<file path="src/rtl/key_pkg.sv">
// Shared constants and event layout for the key event scheduler.
// An event word is {pressed, key_idx}, with pressed in the MSB.
package key_pkg;
    localparam int KEYS_DEFAULT    = 61;
    localparam int IDX_W_DEFAULT   = 6;
    localparam int EVT_PRESSED_BIT = IDX_W_DEFAULT;
    localparam int EVT_W_DEFAULT   = IDX_W_DEFAULT + 1;

    typedef struct packed {
        logic                     pressed;
        logic [IDX_W_DEFAULT-1:0] idx;
    } key_evt_t;
endpackage

</file>
<file path="src/rtl/key_event_fifo.sv">
// Synchronous first-word-fall-through FIFO holding key events.
// A push into a full FIFO is ignored, even when a pop happens in the same cycle.
module key_event_fifo #(
    parameter int WIDTH = 7,
    parameter int DEPTH = 16
) (
    input  logic                     clk_i,
    input  logic                     rst_i,
    input  logic                     clr_i,
    input  logic                     push_i,
    input  logic [WIDTH-1:0]         data_i,
    input  logic                     pop_i,
    output logic [WIDTH-1:0]         data_o,
    output logic                     full_o,
    output logic                     empty_o,
    output logic [$clog2(DEPTH):0]   level_o
);
    localparam int AW = $clog2(DEPTH);

    logic [WIDTH-1:0] mem_q [DEPTH];
    logic [AW-1:0]    wr_ptr_q, wr_ptr_d;
    logic [AW-1:0]    rd_ptr_q, rd_ptr_d;
    logic [AW:0]      level_q, level_d;
    logic             do_push, do_pop;

    assign full_o  = (level_q == (AW+1)'(DEPTH));
    assign empty_o = (level_q == '0);
    assign do_push = push_i && !full_o;
    assign do_pop  = pop_i && !empty_o;

    always_comb begin
        wr_ptr_d = wr_ptr_q;
        rd_ptr_d = rd_ptr_q;
        level_d  = level_q;
        if (do_push) wr_ptr_d = wr_ptr_q + 1'b1;
        if (do_pop)  rd_ptr_d = rd_ptr_q + 1'b1;
        if (do_push && !do_pop)      level_d = level_q + 1'b1;
        else if (do_pop && !do_push) level_d = level_q - 1'b1;
    end

    always_ff @(posedge clk_i) begin
        if (rst_i || clr_i) begin
            wr_ptr_q <= '0;
            rd_ptr_q <= '0;
            level_q  <= '0;
        end else begin
            wr_ptr_q <= wr_ptr_d;
            rd_ptr_q <= rd_ptr_d;
            level_q  <= level_d;
        end
    end

    // Storage needs no reset: the head is masked to zero whenever the FIFO is empty.
    always_ff @(posedge clk_i) begin
        if (do_push && !rst_i && !clr_i) mem_q[wr_ptr_q] <= data_i;
    end

    assign data_o  = empty_o ? '0 : mem_q[rd_ptr_q];
    assign level_o = level_q;
endmodule

</file>
<file path="src/rtl/key_event_scheduler.sv">
// Round-robin scanner turning debounced key level changes into queued
// {pressed, key_idx} events; stalls on a full FIFO rather than dropping changes.
module key_event_scheduler
    import key_pkg::*;
#(
    parameter int   KEYS        = KEYS_DEFAULT,
    parameter int   IDX_W       = IDX_W_DEFAULT,
    parameter int   FIFO_DEPTH  = 16,
    parameter logic PRESSED_LVL = 1'b1
) (
    input  logic                          clk_i,
    input  logic                          rst_i,
    input  logic [KEYS-1:0]               keys_i,
    input  logic                          enable_i,
    input  logic                          flush_i,
    output logic                          evt_valid_o,
    input  logic                          evt_ready_i,
    output logic [IDX_W:0]                evt_data_o,
    output logic [$clog2(FIFO_DEPTH):0]   fifo_level_o,
    output logic [IDX_W-1:0]              scan_idx_o
);
    logic [IDX_W-1:0] scan_idx_q, scan_idx_d;
    logic [KEYS-1:0]  rep_q, rep_d;
    logic             cur, changed;
    logic             fifo_full, fifo_empty;
    logic             push, pop;
    logic [IDX_W:0]   evt_d;

    assign cur     = (keys_i[scan_idx_q] == PRESSED_LVL);
    assign changed = (cur != rep_q[scan_idx_q]);
    assign push    = enable_i && changed && !fifo_full && !flush_i;
    assign pop     = !fifo_empty && evt_ready_i && !flush_i;
    assign evt_d   = {cur, scan_idx_q};

    always_comb begin
        scan_idx_d = scan_idx_q;
        rep_d      = rep_q;
        // A pending change on a full FIFO parks the pointer until there is room.
        if (enable_i && (!changed || !fifo_full)) begin
            if (scan_idx_q == IDX_W'(KEYS-1)) scan_idx_d = '0;
            else                              scan_idx_d = scan_idx_q + 1'b1;
        end
        if (push) rep_d[scan_idx_q] = cur;
    end

    always_ff @(posedge clk_i) begin
        if (rst_i || flush_i) begin
            scan_idx_q <= '0;
            rep_q      <= '0;
        end else begin
            scan_idx_q <= scan_idx_d;
            rep_q      <= rep_d;
        end
    end

    key_event_fifo #(
        .WIDTH (IDX_W + 1),
        .DEPTH (FIFO_DEPTH)
    ) u_fifo (
        .clk_i   (clk_i),
        .rst_i   (rst_i),
        .clr_i   (flush_i),
        .push_i  (push),
        .data_i  (evt_d),
        .pop_i   (pop),
        .data_o  (evt_data_o),
        .full_o  (fifo_full),
        .empty_o (fifo_empty),
        .level_o (fifo_level_o)
    );

    assign evt_valid_o = !fifo_empty;
    assign scan_idx_o  = scan_idx_q;
endmodule

</file>
<file path="config.mk">
export PLATFORM = asap7
export DESIGN_NAME = key_event_scheduler
export DESIGN_NICKNAME = d
export VERILOG_FILES = /design/src/rtl/key_pkg.sv /design/src/rtl/key_event_fifo.sv /design/src/rtl/key_event_scheduler.sv
export SDC_FILE = /design/constraint.sdc
export NUM_CORES = 1
export LEC_CHECK = 0
export BUFFER_PORTS_ARGS = -buffer_cell BUFx4_ASAP7_75t_R
export CORE_MARGIN = 1.2
export CORE_UTILIZATION = 60
export CORNER = BC
export CTS_BUF_LIST = BUFx4_ASAP7_75t_R BUFx8_ASAP7_75t_R BUFx16f_ASAP7_75t_R
export CTS_CLUSTER_DIAMETER = 50
export CTS_CLUSTER_SIZE = 20
export DETAILED_ROUTE_END_ITERATION = 12
export PLACE_DENSITY = 0.82
export SYNTH_ARGS = -nofsm -noshare
export SYNTH_HDL_FRONTEND = slang
export SYNTH_SLANG_ARGS = --single-unit
</file>
<file path="constraint.sdc">
# times in ps, capacitances in fF
create_clock -name clk_i -period 450 [get_ports clk_i]
set_input_delay 90 -clock clk_i [delete_from_list [all_inputs] [get_ports clk_i]]
set_output_delay 90 -clock clk_i [all_outputs]
set_load 1 [all_outputs]
</file>
<file path="asap7_excerpts/config.mk">
# From asap7/config.mk (excerpt)
# The design's config.mk overrides what is set with ?=.
export DONT_USE_CELLS          = *x1p*_ASAP7* *xp*_ASAP7*
export DONT_USE_CELLS          += SDF* ICG*
export PLACE_DENSITY ?= 0.60
export MIN_ROUTING_LAYER       ?= M2
export MIN_CLK_ROUTING_LAYER   ?= M4
export MAX_ROUTING_LAYER       ?= M7
</file>
<file path="asap7_excerpts/tech.lef">
# From asap7/lef/asap7_tech_1x_201209.lef (excerpt)
LAYER M2
  TYPE ROUTING ;
  DIRECTION HORIZONTAL ;
  WIDTH 0.018 ;
  PITCH 0.045 0.036 ;
END M2
LAYER M3
  TYPE ROUTING ;
  DIRECTION VERTICAL ;
  PITCH 0.036 ;
  WIDTH 0.018 ;
END M3
LAYER M4
  TYPE ROUTING ;
  DIRECTION HORIZONTAL ;
  PITCH 0.048 ;
  WIDTH 0.024 ;
END M4
LAYER M5
  TYPE ROUTING ;
  DIRECTION VERTICAL ;
  PITCH 0.048 ;
  WIDTH 0.024 ;
END M5
LAYER M6
  TYPE ROUTING ;
  DIRECTION HORIZONTAL ;
  PITCH 0.064 ;
  WIDTH 0.032 ;
END M6
LAYER M7
  TYPE ROUTING ;
  DIRECTION VERTICAL ;
  PITCH 0.064 ;
  WIDTH 0.032 ;
  TYPE ROUTING ;
  DIRECTION VERTICAL ;
END M7
# From asap7/lef/asap7sc7p5t_28_R_1x_220121a.lef (excerpt)
SITE asap7sc7p5t
  CLASS CORE ;
  SIZE 0.054 BY 0.270 ;
END asap7sc7p5t
</file>
<file path="asap7_excerpts/setRC.tcl">
# From asap7/setRC.tcl (excerpt)
# Resistance in kohm and capacitance in fF, per um of wire. Final timing uses extracted values instead.
set_layer_rc -layer M2 -resistance 4.62311E-02 -capacitance 1.84542E-01
set_layer_rc -layer M3 -resistance 3.63251E-02 -capacitance 1.53955E-01
set_layer_rc -layer M4 -resistance 2.03083E-02 -capacitance 1.89434E-01
set_layer_rc -layer M5 -resistance 1.93005E-02 -capacitance 1.71593E-01
set_layer_rc -layer M6 -resistance 1.18619E-02 -capacitance 1.76146E-01
set_layer_rc -layer M7 -resistance 1.25311E-02 -capacitance 1.47030E-01
set_wire_rc -signal -resistance 3.23151E-02 -capacitance 1.73323E-01
set_wire_rc -clock -resistance 5.13971E-02 -capacitance 1.44549E-01
</file>
<file path="asap7_excerpts/cells.lib">
/* Parts of the Liberty data used for synthesis and timing (excerpt, values as in the source). It
   holds, for a selection of cell families, the type with the most instances after synthesis (run
   1). Some cells of the worst setup path after synthesis (run 1) are included. Delay tables are
   given for some arcs of that path, cut to the rows and columns near its slews and loads. Of an
   arc's conditions, only those that set its delay on the path are kept. All files have the units
   and conditions of the first. Other cells, attributes and tables are omitted. */
/* asap7/lib/NLDM/asap7sc7p5t_AO_RVT_FF_nldm_211120.lib.gz */
library (asap7sc7p5t_AO_RVT_FF_nldm_211120) {
  delay_model : table_lookup;
  capacitive_load_unit (1,ff);
  leakage_power_unit : "1pW";
  time_unit : "1ps";
  voltage_unit : "1V";
  input_threshold_pct_fall : 50;
  input_threshold_pct_rise : 50;
  nom_temperature : 0;
  nom_voltage : 0.77;
  output_threshold_pct_fall : 50;
  output_threshold_pct_rise : 50;
  slew_lower_threshold_pct_fall : 10;
  slew_lower_threshold_pct_rise : 10;
  slew_upper_threshold_pct_fall : 90;
  slew_upper_threshold_pct_rise : 90;
  operating_conditions (PVT_0P77V_0C) {
    process : 1;
    temperature : 0;
    voltage : 0.77;
  }
  lu_table_template (delay_template_7x7_x1) {
    variable_1 : input_net_transition;
    variable_2 : total_output_net_capacitance;
  }
  cell (AO222x2_ASAP7_75t_R) {
    area : 0.17496;
    pin (Y) {
      direction : output;
      function : "(A1 * A2) + (B1 * B2) + (C1 * C2)";
      timing () {
        related_pin : "B1";
        timing_sense : positive_unate;
        timing_type : combinational;
        when : "(A1 * !A2 * B2 * C1 * !C2)";
        cell_fall (delay_template_7x7_x1) {
          index_1 ("5, 10, 20");
          index_2 ("1.44, 2.88");
          values ( \
            "29.5443, 32.6247", \
            "30.5994, 33.7023", \
            "32.6936, 35.7984" \
          );
        }
      }
    }
    pin (A1) {
      direction : input;
      capacitance : 0.612009;
    }
    pin (A2) {
      direction : input;
      capacitance : 0.577875;
    }
    pin (B1) {
      direction : input;
      capacitance : 0.608173;
    }
    pin (B2) {
      direction : input;
      capacitance : 0.561761;
    }
    pin (C1) {
      direction : input;
      capacitance : 0.652363;
    }
    pin (C2) {
      direction : input;
      capacitance : 0.609353;
    }
  }
}
/* asap7/lib/NLDM/asap7sc7p5t_INVBUF_RVT_FF_nldm_220122.lib.gz */
library (asap7sc7p5t_INVBUF_RVT_FF_nldm_211120) {
  lu_table_template (delay_template_7x7_x1) {
    variable_1 : input_net_transition;
    variable_2 : total_output_net_capacitance;
  }
  cell (BUFx2_ASAP7_75t_R) {
    area : 0.0729;
    pin (Y) {
      direction : output;
      function : "A";
      timing () {
        related_pin : "A";
        timing_sense : positive_unate;
        timing_type : combinational;
        cell_fall (delay_template_7x7_x1) {
          index_1 ("10, 20, 40");
          index_2 ("2.88, 5.76, 11.52, 23.04");
          values ( \
            "17.2451, 21.0313, 27.9712, 41.4448", \
            "20.3794, 24.1683, 31.066, 44.5322", \
            "25.2633, 29.1814, 36.1697, 49.6531" \
          );
        }
      }
    }
    pin (A) {
      direction : input;
      capacitance : 0.577042;
    }
  }
  cell (INVx1_ASAP7_75t_R) {
    area : 0.04374;
    leakage_power () {
      value : 32.6162;
    }
    pin (Y) {
      direction : output;
      function : "!A";
      timing () {
        related_pin : "A";
        timing_sense : negative_unate;
        timing_type : combinational;
        cell_fall (delay_template_7x7_x1) {
          index_1 ("20, 40, 80");
          index_2 ("0.72, 1.44, 2.88");
          values ( \
            "7.4414, 10.1602, 14.3589", \
            "9.35102, 13.0167, 18.6943", \
            "11.6061, 16.525, 24.021" \
          );
        }
      }
    }
    pin (A) {
      direction : input;
      capacitance : 0.683716;
    }
  }
}
/* asap7/lib/NLDM/asap7sc7p5t_OA_RVT_FF_nldm_211120.lib.gz */
library (asap7sc7p5t_OA_RVT_FF_nldm_211120) {
  lu_table_template (delay_template_7x7_x1) {
    variable_1 : input_net_transition;
    variable_2 : total_output_net_capacitance;
  }
  cell (OA211x2_ASAP7_75t_R) {
    area : 0.11664;
    pin (Y) {
      direction : output;
      function : "(A1 * B * C) + (A2 * B * C)";
      timing () {
        related_pin : "C";
        timing_sense : positive_unate;
        timing_type : combinational;
        when : "(A1 * A2 * B)";
        cell_fall (delay_template_7x7_x1) {
          index_1 ("10, 20");
          index_2 ("1.44, 2.88, 5.76");
          values ( \
            "28.6706, 31.5883, 36.2155", \
            "31.9513, 34.8739, 39.486" \
          );
        }
      }
    }
    pin (A1) {
      direction : input;
      capacitance : 0.541166;
    }
    pin (A2) {
      direction : input;
      capacitance : 0.570419;
    }
    pin (B) {
      direction : input;
      capacitance : 0.437017;
    }
    pin (C) {
      direction : input;
      capacitance : 0.447261;
    }
  }
  cell (OA21x2_ASAP7_75t_R) {
    area : 0.10206;
    leakage_power () {
      value : 118.393;
    }
    pin (Y) {
      direction : output;
      function : "(A1 * B) + (A2 * B)";
    }
    pin (A1) {
      direction : input;
      capacitance : 0.618357;
    }
    pin (A2) {
      direction : input;
      capacitance : 0.64849;
    }
    pin (B) {
      direction : input;
      capacitance : 0.636321;
    }
  }
}
/* asap7/lib/NLDM/asap7sc7p5t_SIMPLE_RVT_FF_nldm_211120.lib.gz */
library (asap7sc7p5t_SIMPLE_RVT_FF_nldm_250407) {
  cell (NAND2x1_ASAP7_75t_R) {
    area : 0.08748;
    cell_leakage_power : 73.0228;
    leakage_power () {
      value : 73.0228;
    }
    pin (Y) {
      direction : output;
      function : "(!A) + (!B)";
    }
    pin (A) {
      direction : input;
      capacitance : 1.07898;
    }
    pin (B) {
      direction : input;
      capacitance : 1.08055;
    }
  }
}
/* asap7/lib/NLDM/asap7sc7p5t_SEQ_RVT_FF_nldm_220123.lib */
library (asap7sc7p5t_SEQ_RVT_FF_nldm_220123) {
  cell (DFFHQNx1_ASAP7_75t_R) {
    area : 0.2916;
    leakage_power () {
      value : 150.698;
    }
    pin (QN) {
      direction : output;
      function : "IQN";
    }
    pin (CLK) {
      direction : input;
      capacitance : 0.52201;
    }
    pin (D) {
      direction : input;
      capacitance : 0.62135;
    }
    ff (IQN,IQNN) {
      clocked_on : "CLK";
      next_state : "!D";
    }
  }
}
</file>
* Word level (Yosys, flattened, before mapping)
Memories as Yosys holds them, arrays and structs flattened. A register that Yosys moved wholly into a read port is not among the register bits. Cells that the tools add are included. W data, S select, Z words.
Cells by class: add/subtract/negate cells 5, order comparisons 2, equality and inequality tests 3, mux-type cells 15, reduce and logical (&&, ||, !) cells 24
Operator list (count):
- $bwmux W61 | 1
- $logic_and A1 B1 Y1 | 13
- $bmux W1 S6 | 2
- $mux W5 | 2
- $add A4 B1 Y4 const B | 2
- $mux W4 | 2
- $logic_not A1 Y1 | 7
- $lt A6 B7 Y1 const B | 1
- $mux W7 | 1
- $add A6 B1 Y6 const B | 1
- $demux W1 S6 | 1
- $eq A6 B6 Y1 const B | 1
- $ge A6 B1 Y1 const B | 1
- $mux W6 | 1
- $add A5 B1 Y5 const B | 1
- $eq A5 B5 Y1 const B | 1
- $logic_not A5 Y1 | 1
- $mux W1 | 5
- $sub A5 B1 Y5 const B | 1
- $logic_or A1 B1 Y1 | 2
- $reduce_bool A2 Y1 | 1
- $ne A1 B1 Y1 | 1
Word-level totals: flip-flop bits (word level) 80, bits in writable memories 112, bits of input ports 66, logic and storage cells 55, memories 1
Memories:
- u_fifo.mem_q | depth 16, width 7, read ports 1, clocked after memory_dff 1, wr ports 1, line key_event_fifo.sv:20 | logic [WIDTH-1:0] mem_q [DEPTH];

* Depth between registers and ports, before layout
Gate-level depths: netlist (run 1).
word-level depth 11, mapped depth 18, depth with buffers taken out 13

* By module
A second synthesis (run 1) with hierarchy kept.
Second synthesis, totals: cell total of the unflattened synthesis 1334, area, all modules 162.917 um^2
Modules (own cells, without submodules):
- key_event_fifo | times used 1, cells each 702, area an instance 89.725 um^2
- key_event_scheduler | times used 1, cells each 632, area an instance 73.192 um^2

* Worst setup path before layout (run 1)
OpenSTA, ideal clock, no wires.
path kind input to register, from in keys_i[41], to reg u_fifo.level_q[4] (netlist: u_fifo.level_o[4]), setup time 7.6 ps, arrival 416.8 ps, slack 25.6 ps, cell stages on the path 15, buffers on the path 2, cell sequence AND2x2 > AO21x1 > AO222x2 > AOI22x1 > AND5x2 > OR3x2 > AOI21x1 > BUFx2 > BUFx2 > AND3x1 > FAx1 > INVx1 > OR5x1 > OA211x2 > AO21x1
On the way: longest elaborated chain between the ends 10, elaborated cells between the ends (all ways) 12, classes of those cells 1 x eq/ne; 3 x mux; 8 x reduce/logical
RTL lines:
- start, declared | line key_event_scheduler.sv:13 | input logic [KEYS-1:0] keys_i,
- $bmux W1 S6 (*) | line key_event_scheduler.sv:29 | assign cur = (keys_i[scan_idx_q] == PRESSED_LVL);
- $mux W1 (not written as such) (*) | line key_event_scheduler.sv:29
- $ne A1 B1 Y1 (*) | line key_event_scheduler.sv:30 | assign changed = (cur != rep_q[scan_idx_q]);
- $logic_and A1 B1 Y1 (*) (3 in series) | line key_event_scheduler.sv:31 | assign push = enable_i && changed && !fifo_full && !flush_i;
- $logic_and A1 B1 Y1 (*) | line key_event_fifo.sv:28 | assign do_push = push_i && !full_o;
- $logic_not A1 Y1 | line key_event_fifo.sv:38 | else if (do_pop && !do_push) level_d = level_q - 1'b1;
- $logic_and A1 B1 Y1 | line key_event_fifo.sv:38
- $reduce_bool A2 Y1 (no source line)
- end signal, assigned | line key_event_fifo.sv:49 | level_q <= level_d;
- end, declared | line key_event_fifo.sv:23 | logic [AW:0] level_q, level_d;
Mark *: on every way between the ends. The rest lies on a longest branch, timed or not. The select of a mux whose other input is x is not followed. A chain may end at the register's enable or synchronous reset.

* Cells and area after synthesis (run 1), for the excerpt's cell types
Cells by type:
- DFFHQNx1 | count 196, area of all instances 57.154 um^2
- NAND2x1 | count 191, area of all instances 16.709 um^2
- OA21x2 | count 126, area of all instances 12.860 um^2
- INVx1 | count 109, area of all instances 4.768 um^2
- BUFx2 | count 103, area of all instances 7.509 um^2
- OA211x2 | count 86, area of all instances 10.031 um^2
- AO222x2 | count 1, area of all instances 0.175 um^2
- types not in the excerpt (36) | count 502, area of all instances 51.059 um^2
- all cells | count 1314, area of all instances 160.263 um^2

* Cell delays on the worst setup path before layout (run 1)
OpenSTA, ideal clock, no wires.
Launch: path kind input to register, input arrival 90.0 ps
Arc by arc:
- AND2x2 | pins B to Y, edges fall to fall, input transition 0.0 ps, load 0.63 fF, arc delay 11.0 ps, output arrival 101.0 ps
- AO21x1 | pins B to Y, edges fall to fall, input transition 5.4 ps, load 0.61 fF, arc delay 14.7 ps, output arrival 115.8 ps
- AO222x2 | pins B1 to Y, edges fall to fall, input transition 6.9 ps, load 1.25 fF, arc delay 29.5 ps, output arrival 145.3 ps
- AOI22x1 | pins B2 to Y, edges fall to rise, input transition 10.8 ps, load 1.60 fF, arc delay 12.5 ps, output arrival 157.8 ps
- AND5x2 | pins D to Y, edges rise to rise, input transition 20.1 ps, load 5.85 fF, arc delay 38.5 ps, output arrival 196.2 ps
- OR3x2 | pins A to Y, edges rise to rise, input transition 25.0 ps, load 3.62 fF, arc delay 19.7 ps, output arrival 215.9 ps
- AOI21x1 | pins A1 to Y, edges rise to fall, input transition 13.7 ps, load 2.29 fF, arc delay 12.0 ps, output arrival 227.9 ps
- BUFx2 | pins A to Y, edges fall to fall, input transition 17.5 ps, load 8.38 fF, arc delay 26.5 ps, output arrival 254.4 ps
- BUFx2 | pins A to Y, edges fall to fall, input transition 23.7 ps, load 6.11 fF, arc delay 25.5 ps, output arrival 279.9 ps
- AND3x1 | pins B to Y, edges fall to fall, input transition 18.4 ps, load 1.65 fF, arc delay 17.2 ps, output arrival 297.2 ps
- FAx1 | pins CI to CON, edges fall to rise, input transition 10.6 ps, load 3.26 fF, arc delay 28.6 ps, output arrival 325.8 ps
- INVx1 | pins A to Y, edges rise to fall, input transition 54.4 ps, load 0.52 fF, arc delay 9.0 ps, output arrival 334.8 ps
- OR5x1 | pins D to Y, edges fall to fall, input transition 12.4 ps, load 1.82 fF, arc delay 36.9 ps, output arrival 371.7 ps
- OA211x2 | pins C to Y, edges fall to fall, input transition 17.6 ps, load 0.63 fF, arc delay 29.5 ps, output arrival 401.2 ps
- AO21x1 | pins B to Y, edges fall to fall, input transition 9.2 ps, load 0.62 fF, arc delay 15.6 ps, output arrival 416.8 ps
End of the path: arrival 416.8 ps, required time 442.4 ps, slack 25.6 ps

==> results of run 1 <==
[layout make-up]
cell class	count	area, um2
sequential	196	57.2
fill	1334	83.1
clock buffer	18	5.55
timing repair buffer	113	11.7
clock inverter	14	3.78
inverter	111	4.90
multi-input combinational	891	89.3
tap	118	3.44
[per-stage QoR]
| stage | instance area, um2 | util, % |
|---|---|---|
| global route | 176 | 67.9 |
| detailed placement | 166 | 64.3 |
| floorplan | 160 | - |
| CTS | 176 | 67.9 |
| finish | 176 | 67.9 |
| global placement | 166 | 64.3 |
[worst reg2reg max path, stage delays in order (launching register included)]
cell and delay (ps):
DFFHQNx2 48, BUFx6f 27, AND2x4 46, AND2x2 17, OR4x1 25, OA211x2 27, OR4x1 32, OR3x2 32
AO21x2 45, OR4x2 64, OA211x2 37, AO21x2 19
[cells by family (layout without fill, tap and decap cells)]
logic type	Yosys count	after routing	synth area share [%]
flops	196	196	35.7
compound gates	377	377	26.3
fa+ha+maj	1	1	0.127
buf+inv	227	256	8.68
simple gates	507	507	28.6
xor+xnor	6	6	0.600
[per-layer routing]
metal  global-route usage, %  vias to the layer above
M6                         0                        0
M2                      30.0                     6454
M5                      2.22                        2
M4                      2.51                       71
M3                      22.5                      842
M7                         0                        -
M1                         -                     4552
[power by group through the flow]
stage | registers [uW] | logic [uW] | clock network, uW
floorplan | 723 | 182 | 0
global placement | 724 | 231 | 0
detailed placement | 724 | 232 | 0
CTS | 702 | 233 | 743
global route | 701 | 242 | 764
finish | 701 | 233 | 743
[worst max path at each step]
stage                                    to  slack [ps]
after global placement            rep_q[54]          36
after detailed placement          rep_q[54]          34
final                         evt_data_o[1]          25
after floorplan           u_fifo.level_o[4]          26
after CTS                     evt_data_o[3]           7
after global routing              rep_q[24]          21
[flip-flops by register name, indices dropped and copies added, names as in the netlist, named ones only]
register	count
rep_q	61
u_fifo.mem_q	112
u_fifo.rd_ptr_q	4
scan_idx_o	6
u_fifo.wr_ptr_q	4
u_fifo.level_o	5
[cells in the mapped netlist (all sizes together)]
cell type and n:
OR4 22, AO221 8, AOI221 3, AND5 4, AO21 67, AND3 84, BUF 116, OA21 126
DFFHQN 196, AOI22 4, NAND3 4, AO211 2, INV 111, OAI21 58, XOR2 1, AND2 47
OA222 1, OR2 12, AO32 3, NAND2 191, FA 1, AO31 5, AO222 1, AOI21 6
OA211 86, NOR3 1, AOI211 7, AND4 12, XNOR2 5, OR3 97, OR5 5, NOR2 28
==> impl_metrics.env, run 1 <==
export IMPL_outcome="completed"
export IMPL_pin_count=85
export IMPL_final_cell_count_no_fill=1461
export IMPL_coreArea_um2=259
export IMPL_dieHeight_um=18.7
export IMPL_ant_nets=0
export IMPL_wl_m3_um=1590
export IMPL_power_frac_comb_pct=13.9
export IMPL_hold_depth=3
export IMPL_syn_inst=1314
export IMPL_powerDensity_nw_per_um2=9540
export IMPL_drt_iter0_drc=410
export IMPL_arrival_ps=335
export IMPL_start_util_pct=61.9
export IMPL_grt_overflow_total=0
export IMPL_power_switching_uw=459
export IMPL_worst_ir_drop_vdd_v=0.00557
export IMPL_grt_max_degree=58
export IMPL_power_uw=1680
export IMPL_crit_family="buffers and inverters"
export IMPL_p_int_uw=1220
export IMPL_setup_violations=0
export IMPL_synth_seq_cells=196
export IMPL_cts_sinks=196
export IMPL_cp_max_fo=38
export IMPL_crit_buf_inv=3
export IMPL_dr_wl_m4_um=429
export IMPL_clock_root_buffer="BUFx4"
export IMPL_post_cts_repair_setup_buffers=0
export IMPL_nNetsFinal=1397
export IMPL_yosysUniqueCellTypes=43
export IMPL_reg2reg_from="scan_idx_o[1]"
export IMPL_cts_made_buffers=17
export IMPL_cp_start_kind="flip-flop"
export IMPL_ys_top_cells_by_area="DFFHQNx1, NAND2x1, OA21x2"
export IMPL_mostFrequentLayoutCells="DFFHQNx1, NAND2x1, OA21x2, INVx1, OR3x1"
export IMPL_num_vias=11921
export IMPL_netlist_area_um2=160
export IMPL_worstRegToRegCells=11
export IMPL_post_drt_wl_per_cell_um=2.34
export IMPL_yosys_warnings=1
export IMPL_insertion_delay_ps=81
export IMPL_max_freq_ghz=2.35
export IMPL_vias_per_cell=8.16
export IMPL_seq_area_frac_synth_pct=35.7
export IMPL_die_w_um=18.7
export IMPL_synth_top_area_share_pct=35.7
export IMPL_portBuffers=84
export IMPL_fin_tns_setup_ps=0
export IMPL_rows=59
export IMPL_hp_start="rst_i"
export IMPL_drc=0
export IMPL_wl_m2_um=1320
export IMPL_hold_viol_final=0
export IMPL_highest_layer="M6"
export IMPL_min_path_type="input pin to flip-flop"
export IMPL_fin_crit_ps=425
export IMPL_critPathSlowestCell="DFFHQNx2"
export IMPL_p_seq_share_pct=41.8
export IMPL_grt_pass1_vias=10666
export IMPL_tritoncts="done"
export IMPL_area_delta_synth_final_pct=9.70
export IMPL_rrSetupSlack_ps=25
export IMPL_clock_path_buffers=2
export IMPL_die_area_um2=351
export IMPL_slew_headroom_pct=48.7
export IMPL_hold_ws_ps=34.5
export IMPL_htree_levels=4
export IMPL_p_sw_share_pct=27.4
export IMPL_skew_ps=6.67
export IMPL_worstPathCellList="BUFx6f > BUFx6f > NAND2x1 > OA211x2 > OR3x1 > AND3x1 > OA21x2 > BUFx4"
export IMPL_whs_endpoint="u_fifo.level_o[2]"
export IMPL_yosys_area_top_type="DFFHQNx1"
export IMPL_fin_crit_sh_pct=94.5
export IMPL_grt_setup_unrepaired="false"
export IMPL_end_kind="output port"
export IMPL_drive_above_1_share_pct=33.1
export IMPL_diodes=0
export IMPL_grt_usage_pct=11.7
export IMPL_dp_slack_ps=34.2
export IMPL_postSynthNetCount=1381
export IMPL_cts_resized=0
export IMPL_crit_path_frequent_cell="BUFx6f"
export IMPL_worstSetupPathType="flip-flop to output port"
export IMPL_holdBufCountCts=0
export IMPL_p_leak_uw=0.124
export IMPL_timing_final_ws_setup_ps=25.0
export IMPL_r2r_end="rep_q[55]"
export IMPL_pwr_share_clk_pct=44.3
export IMPL_crit_path_max_incr_delay_ps=73
export IMPL_cp_num_cells=8
export IMPL_drv_slew=0
export IMPL_maxCapViolCount=0
export IMPL_drtPass1Iterations=4
export IMPL_finalWeightedCongestion=0.586
export IMPL_tightestPinTransition_ps=164
export IMPL_final_common_cell="DFFHQNx1"
export IMPL_dp_hpwl_um=2280
export IMPL_wl_um=3420
export IMPL_place_inst=1429
export IMPL_required_ps=360
export IMPL_path_clk_slew_ps=16
export IMPL_avgSynthCellArea_um2=0.122
export IMPL_grt_first_pass_wirelength_um=5380
Power figures use the tool's default switching activity.
==> run 2: changes to the inputs <==
--- a/config.mk
+++ b/config.mk
@@ -6,14 +6,13 @@
 export NUM_CORES = 1
 export LEC_CHECK = 0
 export BUFFER_PORTS_ARGS = -buffer_cell BUFx4_ASAP7_75t_R
-export CORE_MARGIN = 1.2
-export CORE_UTILIZATION = 60
+export CORE_UTILIZATION = 55
 export CORNER = BC
 export CTS_BUF_LIST = BUFx4_ASAP7_75t_R BUFx8_ASAP7_75t_R BUFx16f_ASAP7_75t_R
 export CTS_CLUSTER_DIAMETER = 50
 export CTS_CLUSTER_SIZE = 20
 export DETAILED_ROUTE_END_ITERATION = 12
-export PLACE_DENSITY = 0.82
+export PLACE_DENSITY = 0.77
 export SYNTH_ARGS = -nofsm -noshare
 export SYNTH_HDL_FRONTEND = slang
 export SYNTH_SLANG_ARGS = --single-unit
==> impl_metrics.env, run 2 (same netlist as run 1, synthesis figures left out) <==
export IMPL_outcome="completed"
export IMPL_hold_ws_ps=31.7
export IMPL_insertion_delay_ps=84
export IMPL_setup_violations=0
export IMPL_portBuffers=84
export IMPL_crit_path_max_incr_delay_ps=59
export IMPL_cp_start_kind="flip-flop"
export IMPL_path_clk_slew_ps=14
export IMPL_clock_root_buffer="BUFx4"
export IMPL_p_leak_uw=0.124
export IMPL_place_area_um2=167
export IMPL_grt_first_pass_wirelength_um=5340
export IMPL_mostFrequentLayoutCells="DFFHQNx1, NAND2x1, OA21x2, INVx1, OR3x1"
export IMPL_max_freq_ghz=2.35
export IMPL_finalWeightedCongestion=0.583
export IMPL_vias_per_cell=8.11
export IMPL_tritoncts="done"
export IMPL_final_common_cell="DFFHQNx1"
export IMPL_slew_headroom_pct=53.7
export IMPL_min_path_type="input pin to flip-flop"
export IMPL_htree_levels=4
export IMPL_worstPathCellList="BUFx6f > BUFx6f > NAND2x1 > OA211x2 > OR3x1 > AO32x1 > OR4x1 > OR3x2 > AO21x2 > OR4x2 > OA211x2 > AO21x2"
export IMPL_grt_setup_unrepaired="false"
export IMPL_drtPass1Iterations=6
export IMPL_wl_m3_um=1580
export IMPL_clock_path_buffers=2
export IMPL_wl_um=3440
export IMPL_drive_above_1_share_pct=33.1
export IMPL_coreArea_um2=285
export IMPL_dieHeight_um=19.1
export IMPL_grt_usage_pct=11.4
export IMPL_cts_sinks=196
export IMPL_dr_wl_m4_um=415
export IMPL_drc=0
export IMPL_area_delta_synth_final_pct=9.97
export IMPL_post_drt_wl_per_cell_um=2.34
export IMPL_cts_made_buffers=17
export IMPL_post_cts_repair_setup_buffers=0
export IMPL_fin_tns_setup_ps=0
export IMPL_holdBufCountCts=0
export IMPL_die_area_um2=364
export IMPL_fin_crit_ps=425
export IMPL_grt_overflow_total=0
export IMPL_drv_slew=0
export IMPL_largest_reg_flops=112
export IMPL_dp_hpwl_um=2280
export IMPL_die_w_um=19.1
export IMPL_ant_nets=0
export IMPL_fill_cells=1482
export IMPL_end_kind="flip-flop"
export IMPL_powerDensity_nw_per_um2=9650
export IMPL_skew_ps=8.83
export IMPL_fin_crit_sh_pct=94.4
export IMPL_start_util_pct=56.3
export IMPL_drt_iter0_drc=357
export IMPL_critPathSlowestCell="OR4x2"
export IMPL_diodes=0
export IMPL_worst_ir_drop_vdd_v=0.00460
export IMPL_hold_viol_final=0
export IMPL_pin_count=85
export IMPL_postLayoutCellArea_um2=176
export IMPL_required_ps=526
export IMPL_grt_max_degree=64
export IMPL_rows=62
export IMPL_grt_pass1_vias=10383
export IMPL_regMostFlops="u_fifo.mem_q"
export IMPL_cp_max_fo=43
export IMPL_tightestPinTransition_ps=148
export IMPL_wl_m2_um=1360
export IMPL_arrival_ps=501
export IMPL_nNetsFinal=1398
export IMPL_maxCapViolCount=0
export IMPL_num_vias=11903
export IMPL_worstSetupPathType="flip-flop to flip-flop"
[run 2: path summary, 6_finish.rpt]
kind	start	end	slack (ps)	cells after the start
max reg2reg	scan_idx_o[1]	rep_q[55]	25	12
max	scan_idx_o[1]	rep_q[55]	25	12
min reg2reg	u_fifo.rd_ptr_q[0]	flip-flop	41	2
min	rst_i	u_fifo.level_o[2]	32	3
[run 2: per-stage QoR]
stage	instances	util (%)	power (uW)	worst slack [ps]
floorplan	1314	-	904	25.6
global placement	1436	58.5	955	34.5
detailed placement	1436	58.5	956	30.7
CTS	1468	61.9	1700	31.2
global route	1468	61.9	1730	15.0
finish	1468	61.9	1700	25.0
[run 2: critical path: cells and delay by family (launching register included)]
| kind | cells | cell delay, ps |
|---|---|---|
| flip-flops | 1 | 46 |
| AND/OR/NAND/NOR | 5 | 153 |
| AO/OA/AOI/OAI | 5 | 141 |
| buffers and inverters | 2 | 57 |
[run 2: layout make-up]
class	instances	area, um2	area share (%)
Clock buffer	19	5.88	3.33
Clock inverter	13	3.81	2.16
Inverter	111	4.90	2.78
Multi-Input combinational cell	891	89.3	50.6
Sequential cell	196	57.2	32.4
Tap cell	124	3.62	2.05
Timing Repair Buffer	114	11.6	6.59
[run 2: routing by layer]
layer	up-vias	GRT usage (%)	part of all wire, %
M1	4554	-	-
M2	6463	28.6	39
M3	801	21.1	46
M4	85	3.55	12
M5	0	2.56	2.6
M6	0	0	0
M7	-	0	0
[run 2: power breakdown]
| part | internal (uW) | switching [uW] |
|---|---|---|
| combinational | 127 | 106 |
| sequential | 686 | 15.1 |
| clock | 426 | 340 |
[run 2: what timing repair did]
action,in CTS,in global routing
setup endpoints to repair,3,0
resized for setup,1,0
endpoints found under the hold margin,0,0
==> run 3: changes to the inputs <==
--- a/config.mk
+++ b/config.mk
@@ -5,7 +5,7 @@
 export SDC_FILE = /design/constraint.sdc
 export NUM_CORES = 1
 export LEC_CHECK = 0
-export BUFFER_PORTS_ARGS = -buffer_cell BUFx4_ASAP7_75t_R
+export BUFFER_PORTS_ARGS = -buffer_cell BUFx2_ASAP7_75t_R
 export CORE_UTILIZATION = 55
 export CORNER = BC
 export CTS_BUF_LIST = BUFx4_ASAP7_75t_R BUFx8_ASAP7_75t_R BUFx16f_ASAP7_75t_R
==> impl_metrics.env, run 3 (same netlist as run 1, synthesis figures left out) <==
export IMPL_grt_first_pass_wirelength_um=5250
export IMPL_required_ps=360
export IMPL_hp_start="rst_i"
export IMPL_m4_usage_pct=2.90
export IMPL_grt_overflow_total=0
export IMPL_grt_setup_unrepaired="false"
export IMPL_tritoncts="done"
export IMPL_wl_um=3390
export IMPL_hold_ws_ps=32.4
export IMPL_dp_hpwl_um=2250
export IMPL_portBuffers=84
export IMPL_min_path_type="input pin to flip-flop"
export IMPL_clock_root_buffer="BUFx4"
export IMPL_finalWeightedCongestion=0.575
export IMPL_insertion_delay_ps=84
export IMPL_rrSetupSlack_ps=27
export IMPL_holdBufCountCts=0
export IMPL_powerDensity_nw_per_um2=9650
export IMPL_worst_ir_drop_vdd_v=0.00478
export IMPL_fin_crit_sh_pct=103
export IMPL_crit_family="compound AO/OA/AOI/OAI gates"
export IMPL_grt_use_m2_pct=27.8
export IMPL_area_delta_synth_final_pct=7.71
export IMPL_outcome="complete, but fails checks"
export IMPL_worstSetupPathType="flip-flop to output port"
export IMPL_coreArea_um2=285
export IMPL_dp_slack_ps=41.5
export IMPL_path_clk_slew_ps=16
export IMPL_num_vias=11858
export IMPL_regMostFlops="u_fifo.mem_q"
export IMPL_drtPass1Iterations=4
export IMPL_ant_nets=0
export IMPL_crit_buf_inv=2
export IMPL_final_common_cell="DFFHQNx1"
export IMPL_p_leak_uw=0.121
export IMPL_final_cell_count_no_fill=1465
export IMPL_hold_viol_final=0
export IMPL_diodes=0
export IMPL_critPathSlowestCell="OA211x2"
export IMPL_post_drt_wl_per_cell_um=2.31
export IMPL_arrival_ps=372
export IMPL_busiest_layer="M2"
export IMPL_pin_count=85
export IMPL_cp_max_fo=112
export IMPL_mostFrequentLayoutCells="DFFHQNx1, NAND2x1, OA21x2, INVx1, OR3x1"
export IMPL_max_freq_ghz=2.16
export IMPL_skew_ps=9.05
export IMPL_slew_headroom_pct=17.7
export IMPL_fin_tns_setup_ps=-46.1
export IMPL_r2r_end="rep_q[24]"
export IMPL_tightestPinTransition_ps=263
export IMPL_violations="setup timing"
export IMPL_cts_made_buffers=17
export IMPL_rows=62
export IMPL_clock_path_buffers=2
export IMPL_place_inst=1433
export IMPL_drc=0
export IMPL_fin_crit_ps=462
export IMPL_cts_sinks=196
export IMPL_worstRegToRegCells=10
export IMPL_fill_cells=1479
export IMPL_crit_path_max_incr_delay_ps=62
export IMPL_largest_reg_flops=112
export IMPL_grt_max_degree=113
export IMPL_die_area_um2=364
export IMPL_dieHeight_um=19.1
export IMPL_reg2reg_from="scan_idx_o[1]"
export IMPL_nNetsFinal=1395
export IMPL_start_util_pct=56.3
export IMPL_worstPathCellList="BUFx24 > OA211x2 > OR3x1 > AND3x1 > OA21x2 > BUFx2"
export IMPL_die_w_um=19.1
export IMPL_maxCapViolCount=0
export IMPL_cp_start_kind="flip-flop"
export IMPL_htree_levels=4
export IMPL_end_kind="output port"
export IMPL_setup_violations=6
export IMPL_grt_usage_pct=11.1
export IMPL_drive_above_1_share_pct=33.0
export IMPL_whs_endpoint="u_fifo.level_o[2]"
export IMPL_drv_slew=0
export IMPL_timing_final_ws_setup_ps=-12.0
export IMPL_vias_per_cell=8.09
export IMPL_drt_iter0_drc=309
export IMPL_grtUsagem3_pct=20.9
export IMPL_hold_depth=3
export IMPL_grt_pass1_vias=10453
[run 3: final cells by class]
class                           instances  area [um2]  area share [%]
Clock buffer                           21        6.15            3.56
Clock inverter                         11        2.43            1.41
Inverter                              111        4.90            2.84
Multi-Input combinational cell        891        89.3            51.7
Sequential cell                       196        57.2            33.1
Tap cell                              124        3.62            2.09
Timing Repair Buffer                  111        9.07            5.25
[run 3: worst max-delay path by stage]
stage	start	endpoint	depth (start not counted)
finish	flip-flop	evt_data_o[0]	6
global route	flip-flop	evt_data_o[0]	6
global placement	keys_i[0]	rep_q[26]	11
floorplan	keys_i[41]	u_fifo.level_o[4]	15
detailed placement	keys_i[0]	rep_q[26]	11
CTS	flip-flop	evt_data_o[1]	7
[run 3: report_power, final]
| group | switching, uW | internal [uW] |
|---|---|---|
| sequential | 15.0 | 687 |
| combinational | 106 | 113 |
| clock | 315 | 430 |
[run 3: per-stage QoR]
step                      power [uW]  utilization, %  area (um2)
after floorplan                  904               -         160
after global placement           941            57.6         164
after detailed placement         943            57.6         164
after CTS                       1670            60.6         173
after global routing            1690            60.6         173
final                           1670            60.6         173
[run 3: tightest hold or removal path, cell delays in order]
cell and delay [ps]:
BUFx2 14, OR3x1 15, OAI21x1 7
[run 3: layer usage]
metal  wire length [um]  up-vias
M1                    -     4548
M2                 1320     6414
M3                 1560      805
M4                  408       89
M5                   96        2
M6                    2        0
M7                    0        -
[run 3: timing repair]
item,CTS,global route
endpoints found under the setup margin,0,5
setup buffers,0,0
gates resized for setup,0,1
